## config.mk

```make
export PLATFORM = asap7
export DESIGN_NAME = if_fetch_unit_flat
export DESIGN_NICKNAME = d
export VERILOG_FILES = /design/src/rtl/if_fetch_unit_if.sv /design/src/rtl/if_fetch_unit.sv /design/src/flat_wrapper.sv
export SDC_FILE = /design/constraint.sdc
export NUM_CORES = 1
export LEC_CHECK = 0
export ABC_AREA = 1
export BUFFER_PORTS_ARGS = -buffer_cell BUFx3_ASAP7_75t_R
export CORE_MARGIN = 1
export CORE_UTILIZATION = 40
export CORNER = TC
export DETAILED_ROUTE_END_ITERATION = 10
export PLACE_DENSITY_LB_ADDON = 0.12
export SLEW_MARGIN = 20
export SYNTH_ARGS = -nofsm -noshare
export SYNTH_HDL_FRONTEND = slang
export SYNTH_SLANG_ARGS = --single-unit
```

## constraint.sdc

```tcl
# times in ps, capacitances in fF
create_clock -name clk -period 970 [get_ports clk]
set_input_delay 48.5 -clock clk [delete_from_list [all_inputs] [get_ports clk]]
set_output_delay 48.5 -clock clk [all_outputs]
set_load 2 [all_outputs]
```

## src/rtl/if_fetch_unit_if.sv

```systemverilog
// Fetch-unit bus: instruction-memory req/gnt/rvalid channel plus the decode-side
// queue head and branch redirect. master = fetch unit, slave = memory/decode side.
interface if_fetch_unit_if;
  // imem: a request transfers on a cycle with imem_req & imem_gnt; imem_addr is held
  // stable while imem_req=1 and imem_gnt=0. Its data returns on a later imem_rvalid.
  // decode: the head entry transfers on a cycle with instr_valid & id_ready.
  logic        imem_req;
  logic [31:0] imem_addr;
  logic        imem_gnt;
  logic        imem_rvalid;
  logic [31:0] imem_rdata;
  logic        id_ready;
  logic        redirect_valid;
  logic [31:0] redirect_imm;
  logic [31:0] instruction;
  logic        instr_valid;
  logic [31:0] pc_out;

  modport master (
    output imem_req, imem_addr, instruction, instr_valid, pc_out,
    input  imem_gnt, imem_rvalid, imem_rdata, id_ready, redirect_valid, redirect_imm
  );

  modport slave (
    input  imem_req, imem_addr, instruction, instr_valid, pc_out,
    output imem_gnt, imem_rvalid, imem_rdata, id_ready, redirect_valid, redirect_imm
  );
endinterface

```

## src/rtl/if_fetch_unit.sv

```systemverilog
// Instruction-fetch stage: owns the PC, one outstanding imem read, 2-entry queue to decode.
// Define IF_PERF_COUNTERS_EN to add saturating fetch_cnt / flush_cnt outputs.
module if_fetch_unit #(
  parameter logic [31:0] RESET_PC  = 32'h0000_0000,
  parameter int          BUF_DEPTH = 2
) (
  input  logic            clk,
  input  logic            reset,
  if_fetch_unit_if.master bus,
  output logic [1:0]      dbg_state
`ifdef IF_PERF_COUNTERS_EN
  ,
  output logic [31:0]     fetch_cnt,
  output logic [31:0]     flush_cnt
`endif
);
  typedef enum logic [1:0] {
    S_IDLE = 2'd0,
    S_REQ  = 2'd1,
    S_WAIT = 2'd2,
    S_DROP = 2'd3
  } state_t;

  localparam logic [1:0] DEPTH = 2'(BUF_DEPTH);

  state_t      state;
  logic [31:0] fetch_pc;
  logic [31:0] fetch_addr;
  logic [31:0] q_instr [2];
  logic [31:0] q_pc    [2];
  logic        rd_ptr;
  logic        wr_ptr;
  logic [1:0]  count;

  logic        instr_valid;
  logic        take;
  logic        push;
  logic        pop;
  logic [1:0]  count_next;
  logic        room;
  logic [31:0] target;
  logic        unused_imm_hi;

  assign instr_valid   = (count != 2'd0);
  assign unused_imm_hi = ^bus.redirect_imm[31:30];

  // Redirect outranks both the returning word and a decode pop.
  always_comb begin
    take       = bus.redirect_valid & instr_valid;
    push       = (state == S_WAIT) & bus.imem_rvalid & ~take;
    pop        = instr_valid & bus.id_ready & ~take;
    count_next = count + {1'b0, push} - {1'b0, pop};
    room       = (count_next < DEPTH);
    target     = q_pc[rd_ptr] + 32'd4 + {bus.redirect_imm[29:0], 2'b00};
  end

  always_ff @(posedge clk or posedge reset) begin
    if (reset) begin
      state      <= S_IDLE;
      fetch_pc   <= RESET_PC;
      fetch_addr <= RESET_PC;
      rd_ptr     <= 1'b0;
      wr_ptr     <= 1'b0;
      count      <= 2'd0;
      for (int i = 0; i < 2; i++) begin
        q_instr[i] <= '0;
        q_pc[i]    <= '0;
      end
    end else begin
      if (push) begin
        q_instr[wr_ptr] <= bus.imem_rdata;
        q_pc[wr_ptr]    <= fetch_addr;
        wr_ptr          <= ~wr_ptr;
      end

      if (take) begin
        count  <= 2'd0;
        rd_ptr <= 1'b0;
        wr_ptr <= 1'b0;
      end else begin
        count <= count_next;
        if (pop) rd_ptr <= ~rd_ptr;
      end

      if (take)
        fetch_pc <= target;
      else if (state == S_REQ && bus.imem_gnt)
        fetch_pc <= fetch_pc + 32'd4;

      if (state == S_REQ && bus.imem_gnt)
        fetch_addr <= fetch_pc;

      case (state)
        S_IDLE: if (!take && room) state <= S_REQ;
        S_REQ: begin
          if (bus.imem_gnt)  state <= take ? S_DROP : S_WAIT;
          else if (take)     state <= S_IDLE;
        end
        S_WAIT: begin
          if (bus.imem_rvalid) state <= (!take && room) ? S_REQ : S_IDLE;
          else if (take)       state <= S_DROP;
        end
        // Response of a wrong-path request still owed by memory; swallow it.
        S_DROP: if (bus.imem_rvalid) state <= S_IDLE;
        default: state <= S_IDLE;
      endcase
    end
  end

`ifdef IF_PERF_COUNTERS_EN
  always_ff @(posedge clk or posedge reset) begin
    if (reset) begin
      fetch_cnt <= '0;
      flush_cnt <= '0;
    end else begin
      if (push && fetch_cnt != 32'hFFFF_FFFF) fetch_cnt <= fetch_cnt + 32'd1;
      if (take && flush_cnt != 32'hFFFF_FFFF) flush_cnt <= flush_cnt + 32'd1;
    end
  end
`endif

  assign bus.imem_req    = (state == S_REQ);
  assign bus.imem_addr   = fetch_pc;
  assign bus.instruction = q_instr[rd_ptr];
  assign bus.pc_out      = q_pc[rd_ptr];
  assign bus.instr_valid = instr_valid;
  assign dbg_state       = state;
endmodule

```

## src/flat_wrapper.sv

```systemverilog
// flat-port wrapper written by rule: the top's interface ports become plain ports
module if_fetch_unit_flat 
#(
  parameter logic [31:0] RESET_PC  = 32'h0000_0000,
  parameter int          BUF_DEPTH = 2
)
  (clk, reset, dbg_state, bus_imem_req, bus_imem_addr, bus_instruction, bus_instr_valid, bus_pc_out, bus_imem_gnt, bus_imem_rvalid, bus_imem_rdata, bus_id_ready, bus_redirect_valid, bus_redirect_imm);
  if_fetch_unit_if bus_i ();
  input  logic clk;
  input  logic reset;
  output logic [1:0] dbg_state;
  output wire logic [$bits(bus_i.imem_req)-1:0] bus_imem_req;
  output wire logic [$bits(bus_i.imem_addr)-1:0] bus_imem_addr;
  output wire logic [$bits(bus_i.instruction)-1:0] bus_instruction;
  output wire logic [$bits(bus_i.instr_valid)-1:0] bus_instr_valid;
  output wire logic [$bits(bus_i.pc_out)-1:0] bus_pc_out;
  input wire logic [$bits(bus_i.imem_gnt)-1:0] bus_imem_gnt;
  input wire logic [$bits(bus_i.imem_rvalid)-1:0] bus_imem_rvalid;
  input wire logic [$bits(bus_i.imem_rdata)-1:0] bus_imem_rdata;
  input wire logic [$bits(bus_i.id_ready)-1:0] bus_id_ready;
  input wire logic [$bits(bus_i.redirect_valid)-1:0] bus_redirect_valid;
  input wire logic [$bits(bus_i.redirect_imm)-1:0] bus_redirect_imm;
  assign bus_imem_req = bus_i.imem_req;
  assign bus_imem_addr = bus_i.imem_addr;
  assign bus_instruction = bus_i.instruction;
  assign bus_instr_valid = bus_i.instr_valid;
  assign bus_pc_out = bus_i.pc_out;
  assign bus_i.imem_gnt = bus_imem_gnt;
  assign bus_i.imem_rvalid = bus_imem_rvalid;
  assign bus_i.imem_rdata = bus_imem_rdata;
  assign bus_i.id_ready = bus_id_ready;
  assign bus_i.redirect_valid = bus_redirect_valid;
  assign bus_i.redirect_imm = bus_redirect_imm;
  if_fetch_unit #(.RESET_PC(RESET_PC), .BUF_DEPTH(BUF_DEPTH)) u_core (.clk(clk), .reset(reset), .bus(bus_i), .dbg_state(dbg_state));
endmodule
```

==> results_dict.tcl, run 1 <==
set metrics [dict create \
    drt_pass1_iterations 6 \
    viasPerCell 6.73 \
    tightest_slew_ps 226 \
    rsz0062_at_grt "false" \
    cts.sinks 198 \
    dieHeight_um 25.5 \
    end_kind "flop" \
    routabilityCongestion 0.570 \
    use_m4_pct 2.43 \
    htreeDepth 4 \
    initial_utilization_pct 40.6 \
    slew_viol_final 0 \
    rr_startpoint "u_core.rd_ptr$_DFFE_PP0P_" \
    grt_pass1_wl_mm 7.89 \
    power.density_nw_per_um2 8360 \
    rrSetupSlack_ps 349 \
    die_area_um2 651 \
    yosysSeqAreaShare_pct 34.0 \
    min_from "bus_redirect_valid" \
    final.min_clock_period_ps 621 \
    port_buffers 167 \
    cp_data_arrival_time_ps 682 \
    synthCells 1790 \
    synth_area_per_cell_um2 0.124 \
    num_vias 15900 \
    grt_util_m2_pct 21.9 \
    routedWlPerCell_um 2.13 \
    yosys_register_bits 198 \
    ir_drop_uv 2120 \
    grt_start_max_net_pins 120 \
    diodes 0 \
    tns_ps 0 \
    whs_ps 8.29 \
    m3_usage_pct 20.2 \
    skew_ps 9.13 \
    pre_cts_ws_ps 371 \
    fin_ws_ps 349 \
    core-area_um2 544 \
    routed_wl_mm 5.04 \
    setup_viol 0 \
    gr-total-overflow 0 \
    cts_buffers 17 \
    yosysUniqueCellTypes 39 \
    timing.fmax_mhz 1610 \
    ys.flop_type "DFFASRHQNx1" \
    hold_violations 0 \
    maxCapViolCount 0 \
    drt_iter0_markers 292 \
    root_buffer "BUFx8" \
    die_x_um 25.5 \
    cts_tree "done" \
    yosysWarnings 1 \
    worstSetupPathType "reg2reg" \
    gr-max-usage-layer "M2" \
    critPathLaunchType "flop" \
    fin_crit_sh_pct 64.0 \
    fin_nets 2253 \
    final_common_cell "NOR2x1" \
    syn_to_final_growth_pct 17.0 \
    final_cell_mix "345 x NOR2x1, 253 x INVx1, 206 x AO21x1" \
    rows 86 \
    cp.required_ps 1031 \
    netlist_area_um2 221 \
    outcome "completed" \
    clockBufferDepth 2 \
    critPathLaunch "u_core.rd_ptr$_DFFE_PP0P_" \
    fin_util_pct 47.5 \
    drcViolationCount 0 \
    synthArstFlopShare_pct 100 \
    detailedPlacementHpwl_mm 3.77 \
    p_leak_nw 175 \
    clk_pin_slew_ps 19 \
    drive_above_1_share_pct 20.8 \
    clk_latency_ps 86 \
    post_cts_resized 0 \
    slew_headroom_pct 29.4 \
    hp-class "in2reg" \
    grt_usage_pct 9.62 \
    fillers 2953 \
    ios 170 \
    ant_nets 0 \
    critPathMaxFanout 51 \
    grt_pass1_vias 15000 \
]
## kinds of logic (layout without fill, tap and decap cells)
kind of cell	Yosys count	after routing	share of synthesized area, %
AO/OA/AOI/OAI	526	526	25.1
other	1	198	0.0198
buffers and inverters	329	537	8.21
adder cells (fa/ha/maj)	3	3	0.211
flip-flops	198	198	34.0
XOR/XNOR	43	43	3.12
AND/OR/NAND/NOR	690	690	29.4
## worst paths after layout
check,to,cells past startpoint
worst min register to register,u_core.bus.imem_addr[11]$_DFFE_PP0P_,1
worst max register to register,u_core.bus.imem_addr[30]$_DFFE_PP0P_,14
worst min-delay path,u_core.bus.imem_addr[9]$_DFFE_PP0P_,3
worst max-delay path,u_core.bus.imem_addr[30]$_DFFE_PP0P_,14
min in group asynchronous,u_core.q_instr[51]$_DFFE_PP0P_,3
max in group asynchronous,u_core.q_pc[23]$_DFFE_PP0P_,5
## sequential cells by signal, indices dropped and copies added, names as in the netlist
register              count
u_core.dbg_state          2
u_core.rd_ptr             1
u_core.q_instr           64
u_core.wr_ptr             1
u_core.count              2
u_core.fetch_addr        32
u_core.bus.imem_addr     32
u_core.q_pc              64
## Yosys cell counts (3+ instances only)
cell         instances  share of area (%)
OR3x1                3               0.12
AOI21x1            163                8.6
AO32x1               6               0.32
XNOR2x2              5               0.36
NAND3x1             31                2.2
AOI22x1              4               0.26
NOR2x2               7               0.46
AND4x1               3               0.14
BUFx12f              6               0.71
XOR2x2              38                2.8
AND3x1              29                1.1
AO21x1             206                8.2
INVx2                3              0.079
BUFx2               54                1.8
AND5x1               3               0.16
BUFx4f               6               0.32
NOR2x1             345                 14
AND2x2              94                3.7
NOR3x1              15                1.1
OR2x2                3               0.12
OA21x2              10               0.46
INVx1              254                5.0
DFFASRHQNx1        198                 34
OAI21x1            130                6.9
NAND2x2             11               0.73
NAND2x1            145                5.7
## per-stage QoR
step / power [mW] / instance area (µm²) / instances
2_1_floorplan: 1.68 / 230 / 1987
3_3_place_gp: 1.91 / 244 / 2265
3_5_place_dp: 1.92 / 244 / 2265
4_1_cts: 2.17 / 257 / 2362
5_1_grt: 2.26 / 259 / 2367
6_report: 2.16 / 259 / 2367
## critical path, stage by stage (launching register included)
cell and delay (ps):
DFFASRHQNx1 120, BUFx6f 58, BUFx24 51, NOR2x1 29, OAI21x1 40, INVx2 23
XOR2x2 50, NOR2x2 21, NAND2x1 27, NOR2x1 28, NAND2x1 26, AOI21x1 16
NOR3x1 15, OAI21x1 14, AOI21x1 17
## what timing repair did
item,CTS,global route
endpoints found under the hold margin,66,0
hold buffers,65,0
setup buffers,0,0
## routing by layer
metal,wire [µm],share of wire (%)
M2,2010,40
M7,0,0
M6,0,0
M3,2590,51
M4,286,5.7
M5,149,3.0
## layout make-up
cell class              count  area, µm²  share of cell area (%)
multi-input cells        1262        128                    49.4
flip-flops and latches    198       75.1                    29.0
repair buffers            247       22.4                    8.64
inverters                 258       11.4                    4.41
tie cells                 198       8.66                    3.35
clock buffers              21       6.07                    2.34
well taps                 172       5.02                    1.94
clock inverters            11       2.27                   0.879
## report_power, final
group	internal (mW)	leakage, nW	total (mW)	switching, mW
Clock	0.140	11.1	0.250	0.110
Sequential	0.424	35.0	0.547	0.123
Combinational	0.579	128	1.37	0.787
Total	1.14	175	2.16	1.02
Note: power is estimated with default switching activity, not from simulation.
==> run 2: changes to the inputs <==
==> constraint.sdc (replaced) <==
# times in ps, capacitances in fF
create_clock -name clk -period 590 [get_ports clk]
set_input_delay 29.5 -clock clk [delete_from_list [all_inputs] [get_ports clk]]
set_output_delay 29.5 -clock clk [all_outputs]
set_load 2 [all_outputs]
==> run 2 against run 1 <==
Against the previous run: wire length up 2.6%; fmax up 17%; die area unchanged; total power up 66%; clock skew up 3.1 ps; sequential cell count unchanged; register-to-register slack worse by 290 ps; first-iteration DRC count down 30%; critical path type unchanged; largest power group unchanged.
==> results_dict.tcl, run 2 (same netlist as run 1, synthesis figures left out) <==
set metrics [dict create \
    cts_buffers 17 \
    dieHeight_um 25.5 \
    setup_viol 0 \
    num_vias 16500 \
    rows 86 \
    hp-class "in2reg" \
    clk_latency_ps 88 \
    grt_pass1_wl_mm 8.01 \
    die_area_um2 651 \
    worstSetupPathType "reg2reg" \
    crit_chain "INVx3, BUFx3, NOR2x1, OAI21x1, INVx2, XOR2x2, NOR2x2, NAND2x1, NOR2x1, NAND2x1, AOI21x1, NOR3x1, OAI21x1, AOI21x1" \
    timing.fmax_mhz 1890 \
    power.total_mw 3.59 \
    routedWlPerCell_um 2.11 \
    grt_pass1_vias 15200 \
    core-area_um2 544 \
    cts_tree "done" \
    place_area_um2 245 \
    cts.sinks 198 \
    critPathMaxFanout 16 \
    power.density_nw_per_um2 13600 \
    final_cell_mix "345 x NOR2x1, 253 x INVx1, 206 x AO21x1" \
    end_kind "flop" \
    finalInstanceArea_um2 264 \
    routed_wl_mm 5.17 \
    max_stage_delay_ps 94 \
    clk_pin_slew_ps 16 \
    crit_buf_inv 3 \
    htreeDepth 4 \
    drt_iter0_markers 204 \
    die_x_um 25.5 \
    drcViolationCount 0 \
    grt_start_max_net_pins 81 \
    min_from "bus_imem_rvalid" \
    ir_drop_uv 3390 \
    detailedPlacementHpwl_mm 3.96 \
    fin_nets 2335 \
    hold_violations 0 \
    viasPerCell 6.72 \
    routabilityCongestion 0.569 \
    ant_nets 0 \
    skew_ps 12.2 \
    slew_viol_final 0 \
    diodes 0 \
    ios 170 \
    critical-path-slowest-cell "DFFASRHQNx1" \
    initial_utilization_pct 40.6 \
    post_cts_resized 0 \
    clockBufferDepth 2 \
    port_buffers 167 \
    critPathLaunch "u_core.rd_ptr$_DFFE_PP0P_" \
    cp_data_arrival_time_ps 589 \
    final_common_cell "NOR2x1" \
    root_buffer "BUFx8" \
    tns_ps 0 \
    final.min_clock_period_ps 530 \
    rr_startpoint "u_core.rd_ptr$_DFFE_PP0P_" \
    p_leak_nw 179 \
    post-cts-setup-buffer-count 0 \
    fillers 2956 \
    syn_to_final_growth_pct 19.3 \
    drive_above_1_share_pct 23.7 \
    critPathLaunchType "flop" \
    slew_headroom_pct 35.7 \
    maxCapViolCount 0 \
    fin_crit_sh_pct 89.8 \
    tightest_slew_ps 206 \
    cp.required_ps 649 \
    drt_pass1_iterations 3 \
    outcome "completed" \
    cp_top_family "simple AND/OR/NAND/NOR gates" \
    grt_usage_pct 9.77 \
    cts_hold_buf 135 \
    rsz0062_at_grt "false" \
    whs_ps 7.49 \
    gr-total-overflow 0 \
    largest_registers "u_core.q_instr: 64 flops, u_core.q_pc: 64 flops" \
]
-- run 2: final timing paths --
path	cells past startpoint	slack [ps]	end
max in group asynchronous	7	392	u_core.fetch_addr[24]$_DFFE_PP0P_
hold / removal	5	7	u_core.dbg_state[1]$_DFFE_PP0P_
setup reg to reg	14	60	u_core.bus.imem_addr[30]$_DFFE_PP0P_
setup / recovery	14	60	u_core.bus.imem_addr[30]$_DFFE_PP0P_
min in group asynchronous	5	12	u_core.q_instr[21]$_DFFE_PP0P_
hold reg to reg	1	56	u_core.bus.imem_addr[11]$_DFFE_PP0P_
-- run 2: area by class of cell --
class | instances | area (µm²) | share of cell area, %
Sequential cell | 198 | 75.1 | 28.5
Tie cell | 198 | 8.66 | 3.29
Inverter | 258 | 11.4 | 4.32
Tap cell | 172 | 5.02 | 1.90
Multi-Input combinational cell | 1262 | 128 | 48.5
Clock buffer | 21 | 5.99 | 2.27
Clock inverter | 11 | 2.07 | 0.785
Timing Repair Buffer | 329 | 27.6 | 10.5
-- run 2: where the power goes --
group          switching, mW  leakage (nW)  total, mW  internal, mW
registers              0.201          35.0      0.898         0.697
logic                   1.31           133       2.29         0.978
clock network          0.181          11.0      0.408         0.227
-- run 2: layer usage --
metal | wire, µm | part of all wire, % | vias to the layer above | GRT usage [%]
M7 | 0 | 0 | - | 0
M6 | 0 | 0 | 2 | 0
M5 | 145 | 2.8 | 2 | 2.25
M4 | 329 | 6.4 | 137 | 2.11
M3 | 2690 | 52 | 659 | 20.9
M2 | 2000 | 39 | 9204 | 22.2
M1 | - | - | 6446 | -
-- run 2: worst register-to-register path, stage delays in order (launching register included) --
cell         delay [ps]
DFFASRHQNx1          94
INVx3                50
BUFx3                71
NOR2x1               16
OAI21x1              35
INVx2                24
XOR2x2               50
NOR2x2               21
NAND2x1              27
NOR2x1               29
NAND2x1              26
AOI21x1              16
NOR3x1               16
OAI21x1              14
AOI21x1              16
-- run 2: metrics by stage --
step,instances,setup slack (ps),util (%)
5_1_grt,2449,40.0,48.4
2_1_floorplan,1987,18.1,-
6_report,2449,60.3,48.4
3_5_place_dp,2280,71.0,45.1
4_1_cts,2447,66.6,48.4
3_3_place_gp,2280,77.8,45.1
==> run 3: changes to the inputs <==
--- a/config.mk
+++ b/config.mk
@@ -12,6 +12,7 @@
 export CORNER = TC
 export DETAILED_ROUTE_END_ITERATION = 10
 export PLACE_DENSITY_LB_ADDON = 0.12
+export SKIP_LAST_GASP = 1
 export SLEW_MARGIN = 20
 export SYNTH_ARGS = -nofsm -noshare
 export SYNTH_HDL_FRONTEND = slang
==> constraint.sdc (replaced) <==
# times in ps, capacitances in fF
create_clock -name clk -period 590 [get_ports clk]
set_input_delay 59 -clock clk [delete_from_list [all_inputs] [get_ports clk]]
set_output_delay 59 -clock clk [all_outputs]
set_load 2 [all_outputs]
==> run 3 against run 2 <==
Against the previous run: first-iteration DRC count rose by 19%; largest power group unchanged; cell count shrank 4.1%; sequential cell count unchanged; total power down 1.0%; core utilization fell by 1.3 points; critical endpoint is now u_core.bus.imem_addr[31]$_DFFE_PP0P_.
==> results_dict.tcl, run 3 (same netlist as run 1, synthesis figures left out) <==
set metrics [dict create \
    core-area_um2 544 \
    cts_tree "done" \
    min_from "bus_imem_rdata[26]" \
    p_leak_nw 172 \
    fin_crit_sh_pct 86.5 \
    clk_pin_slew_ps 17 \
    critPathMaxFanout 40 \
    reg2regPathDepth 15 \
    cp.required_ps 651 \
    drive_above_1_share_pct 20.1 \
    ios 170 \
    power.density_nw_per_um2 13900 \
    die_x_um 25.5 \
    fin_nets 2234 \
    outcome "completed" \
    num_vias 16000 \
    whs_endpoint "u_core.q_instr[26]$_DFFE_PP0P_" \
    worstSetupPathType "reg2reg" \
    slew_viol_final 0 \
    timing.rr.end "u_core.bus.imem_addr[31]$_DFFE_PP0P_" \
    rows 86 \
    slew_headroom_pct 18.1 \
    clockBufferDepth 2 \
    grt_pass1_vias 14700 \
    min_path_cells 3 \
    ir_drop_uv 2960 \
    clk_latency_ps 86 \
    final_cell_mix "345 x NOR2x1, 253 x INVx1, 206 x AO21x1" \
    cts_buffers 17 \
    drt_iter0_markers 242 \
    syn_to_final_growth_pct 16.0 \
    drt_pass1_iterations 4 \
    setup_viol 0 \
    grt_usage_pct 9.71 \
    skew_ps 9.34 \
    routedWlPerCell_um 2.19 \
    timing.fmax_mhz 1960 \
    diodes 0 \
    routed_wl_mm 5.14 \
    critPathLaunchType "flop" \
    gr-total-overflow 0 \
    die_area_um2 651 \
    tns_ps 0 \
    final.min_clock_period_ps 510 \
    cp_data_arrival_time_ps 572 \
    maxCapViolCount 0 \
    end_kind "flop" \
    largest_registers "u_core.q_instr: 64 flops, u_core.q_pc: 64 flops" \
    m3_wirelength_mm 2.62 \
    routabilityCongestion 0.584 \
    cts.sinks 198 \
    tightest_slew_ps 262 \
    rsz0062_at_grt "false" \
    dr_wl_m4_um 365 \
    hp-class "in2reg" \
    grt_start_max_net_pins 78 \
    final_common_cell "NOR2x1" \
    rrSetupSlack_ps 80 \
    hold_violations 0 \
    post-cts-setup-buffer-count 0 \
    dieHeight_um 25.5 \
    root_buffer "BUFx8" \
    ant_nets 0 \
    viasPerCell 6.82 \
    detailedPlacementHpwl_mm 3.98 \
    critPathLaunch "u_core.rd_ptr$_DFFE_PP0P_" \
    htreeDepth 4 \
    drcViolationCount 0 \
    grt_pass1_wl_mm 7.93 \
    drt-m2-wl_mm 2.02 \
    initial_utilization_pct 40.6 \
    port_buffers 167 \
    power.total_mw 3.56 \
    rr_startpoint "u_core.rd_ptr$_DFFE_PP0P_" \
]
-- run 3: layout make-up --
cell class,count,area [µm²]
fill,2920,288
tap,172,5.02
multi-input combinational,1262,128
clock inverter,12,2.61
timing repair buffer,228,20.0
inverter,258,11.4
tie,198,8.66
sequential,198,75.1
clock buffer,20,5.92
-- run 3: where the power goes --
part | leakage [nW] | internal (mW) | switching, mW | total [mW]
Combinational | 126 | 0.945 | 1.30 | 2.25
Sequential | 35.0 | 0.697 | 0.199 | 0.896
Clock | 11.2 | 0.228 | 0.185 | 0.413
Total | 172 | 1.87 | 1.69 | 3.56
-- run 3: worst max-delay path, stage by stage (launching register included) --
cell	delay [ps]
DFFASRHQNx1	70
BUFx6f	34
BUFx6f	32
NOR2x1	38
OAI21x1	38
NAND2x1	24
XOR2x2	50
NOR2x1	26
AND2x2	27
NAND2x1	17
INVx1	15
AOI21x1	20
NAND2x1	13
AOI21x1	14
NAND2x1	15
AOI21x1	14
-- run 3: what timing repair did --
action / CTS / global route
gates resized for setup: 0 / 0
endpoints found under the hold margin: 88 / 0
hold buffers: 34 / 0
-- run 3: per-stage QoR --
step | instance area (µm²) | utilization, % | setup WS (ps) | hold WS, ps | cells
after floorplan | 230 | - | 171 | 54.8 | 1987
after global placement | 246 | 45.1 | 93.5 | 56.8 | 2282
after detailed placement | 246 | 45.1 | 91.2 | 57.1 | 2282
after CTS | 257 | 47.1 | 87.3 | 4.44 | 2348
after global routing | 257 | 47.1 | 64.5 | 4.08 | 2348
final | 257 | 47.1 | 79.8 | 9.69 | 2348
-- run 3: worst max path at each step --
stage | endpoint | depth (start not counted) | slack (ps)
after CTS | u_core.bus.imem_addr[30]$_DFFE_PP0P_ | 16 | 87
final | u_core.bus.imem_addr[31]$_DFFE_PP0P_ | 15 | 80
after global routing | u_core.bus.imem_addr[30]$_DFFE_PP0P_ | 16 | 65
after floorplan | u_core.bus.imem_addr[21]$_DFFE_PP0P_ | 15 | 171
after global placement | u_core.bus.imem_addr[30]$_DFFE_PP0P_ | 16 | 94
after detailed placement | u_core.bus.imem_addr[30]$_DFFE_PP0P_ | 16 | 91
-- run 3: layer usage --
| metal | share of wire (%) | track usage, % |
|---|---|---|
| M4 | 7.1 | 2.62 |
| M5 | 2.6 | 2.12 |
| M7 | 0 | 0 |
| M2 | 39 | 22.3 |
| M3 | 51 | 20.2 |
| M6 | 0 | 0 |
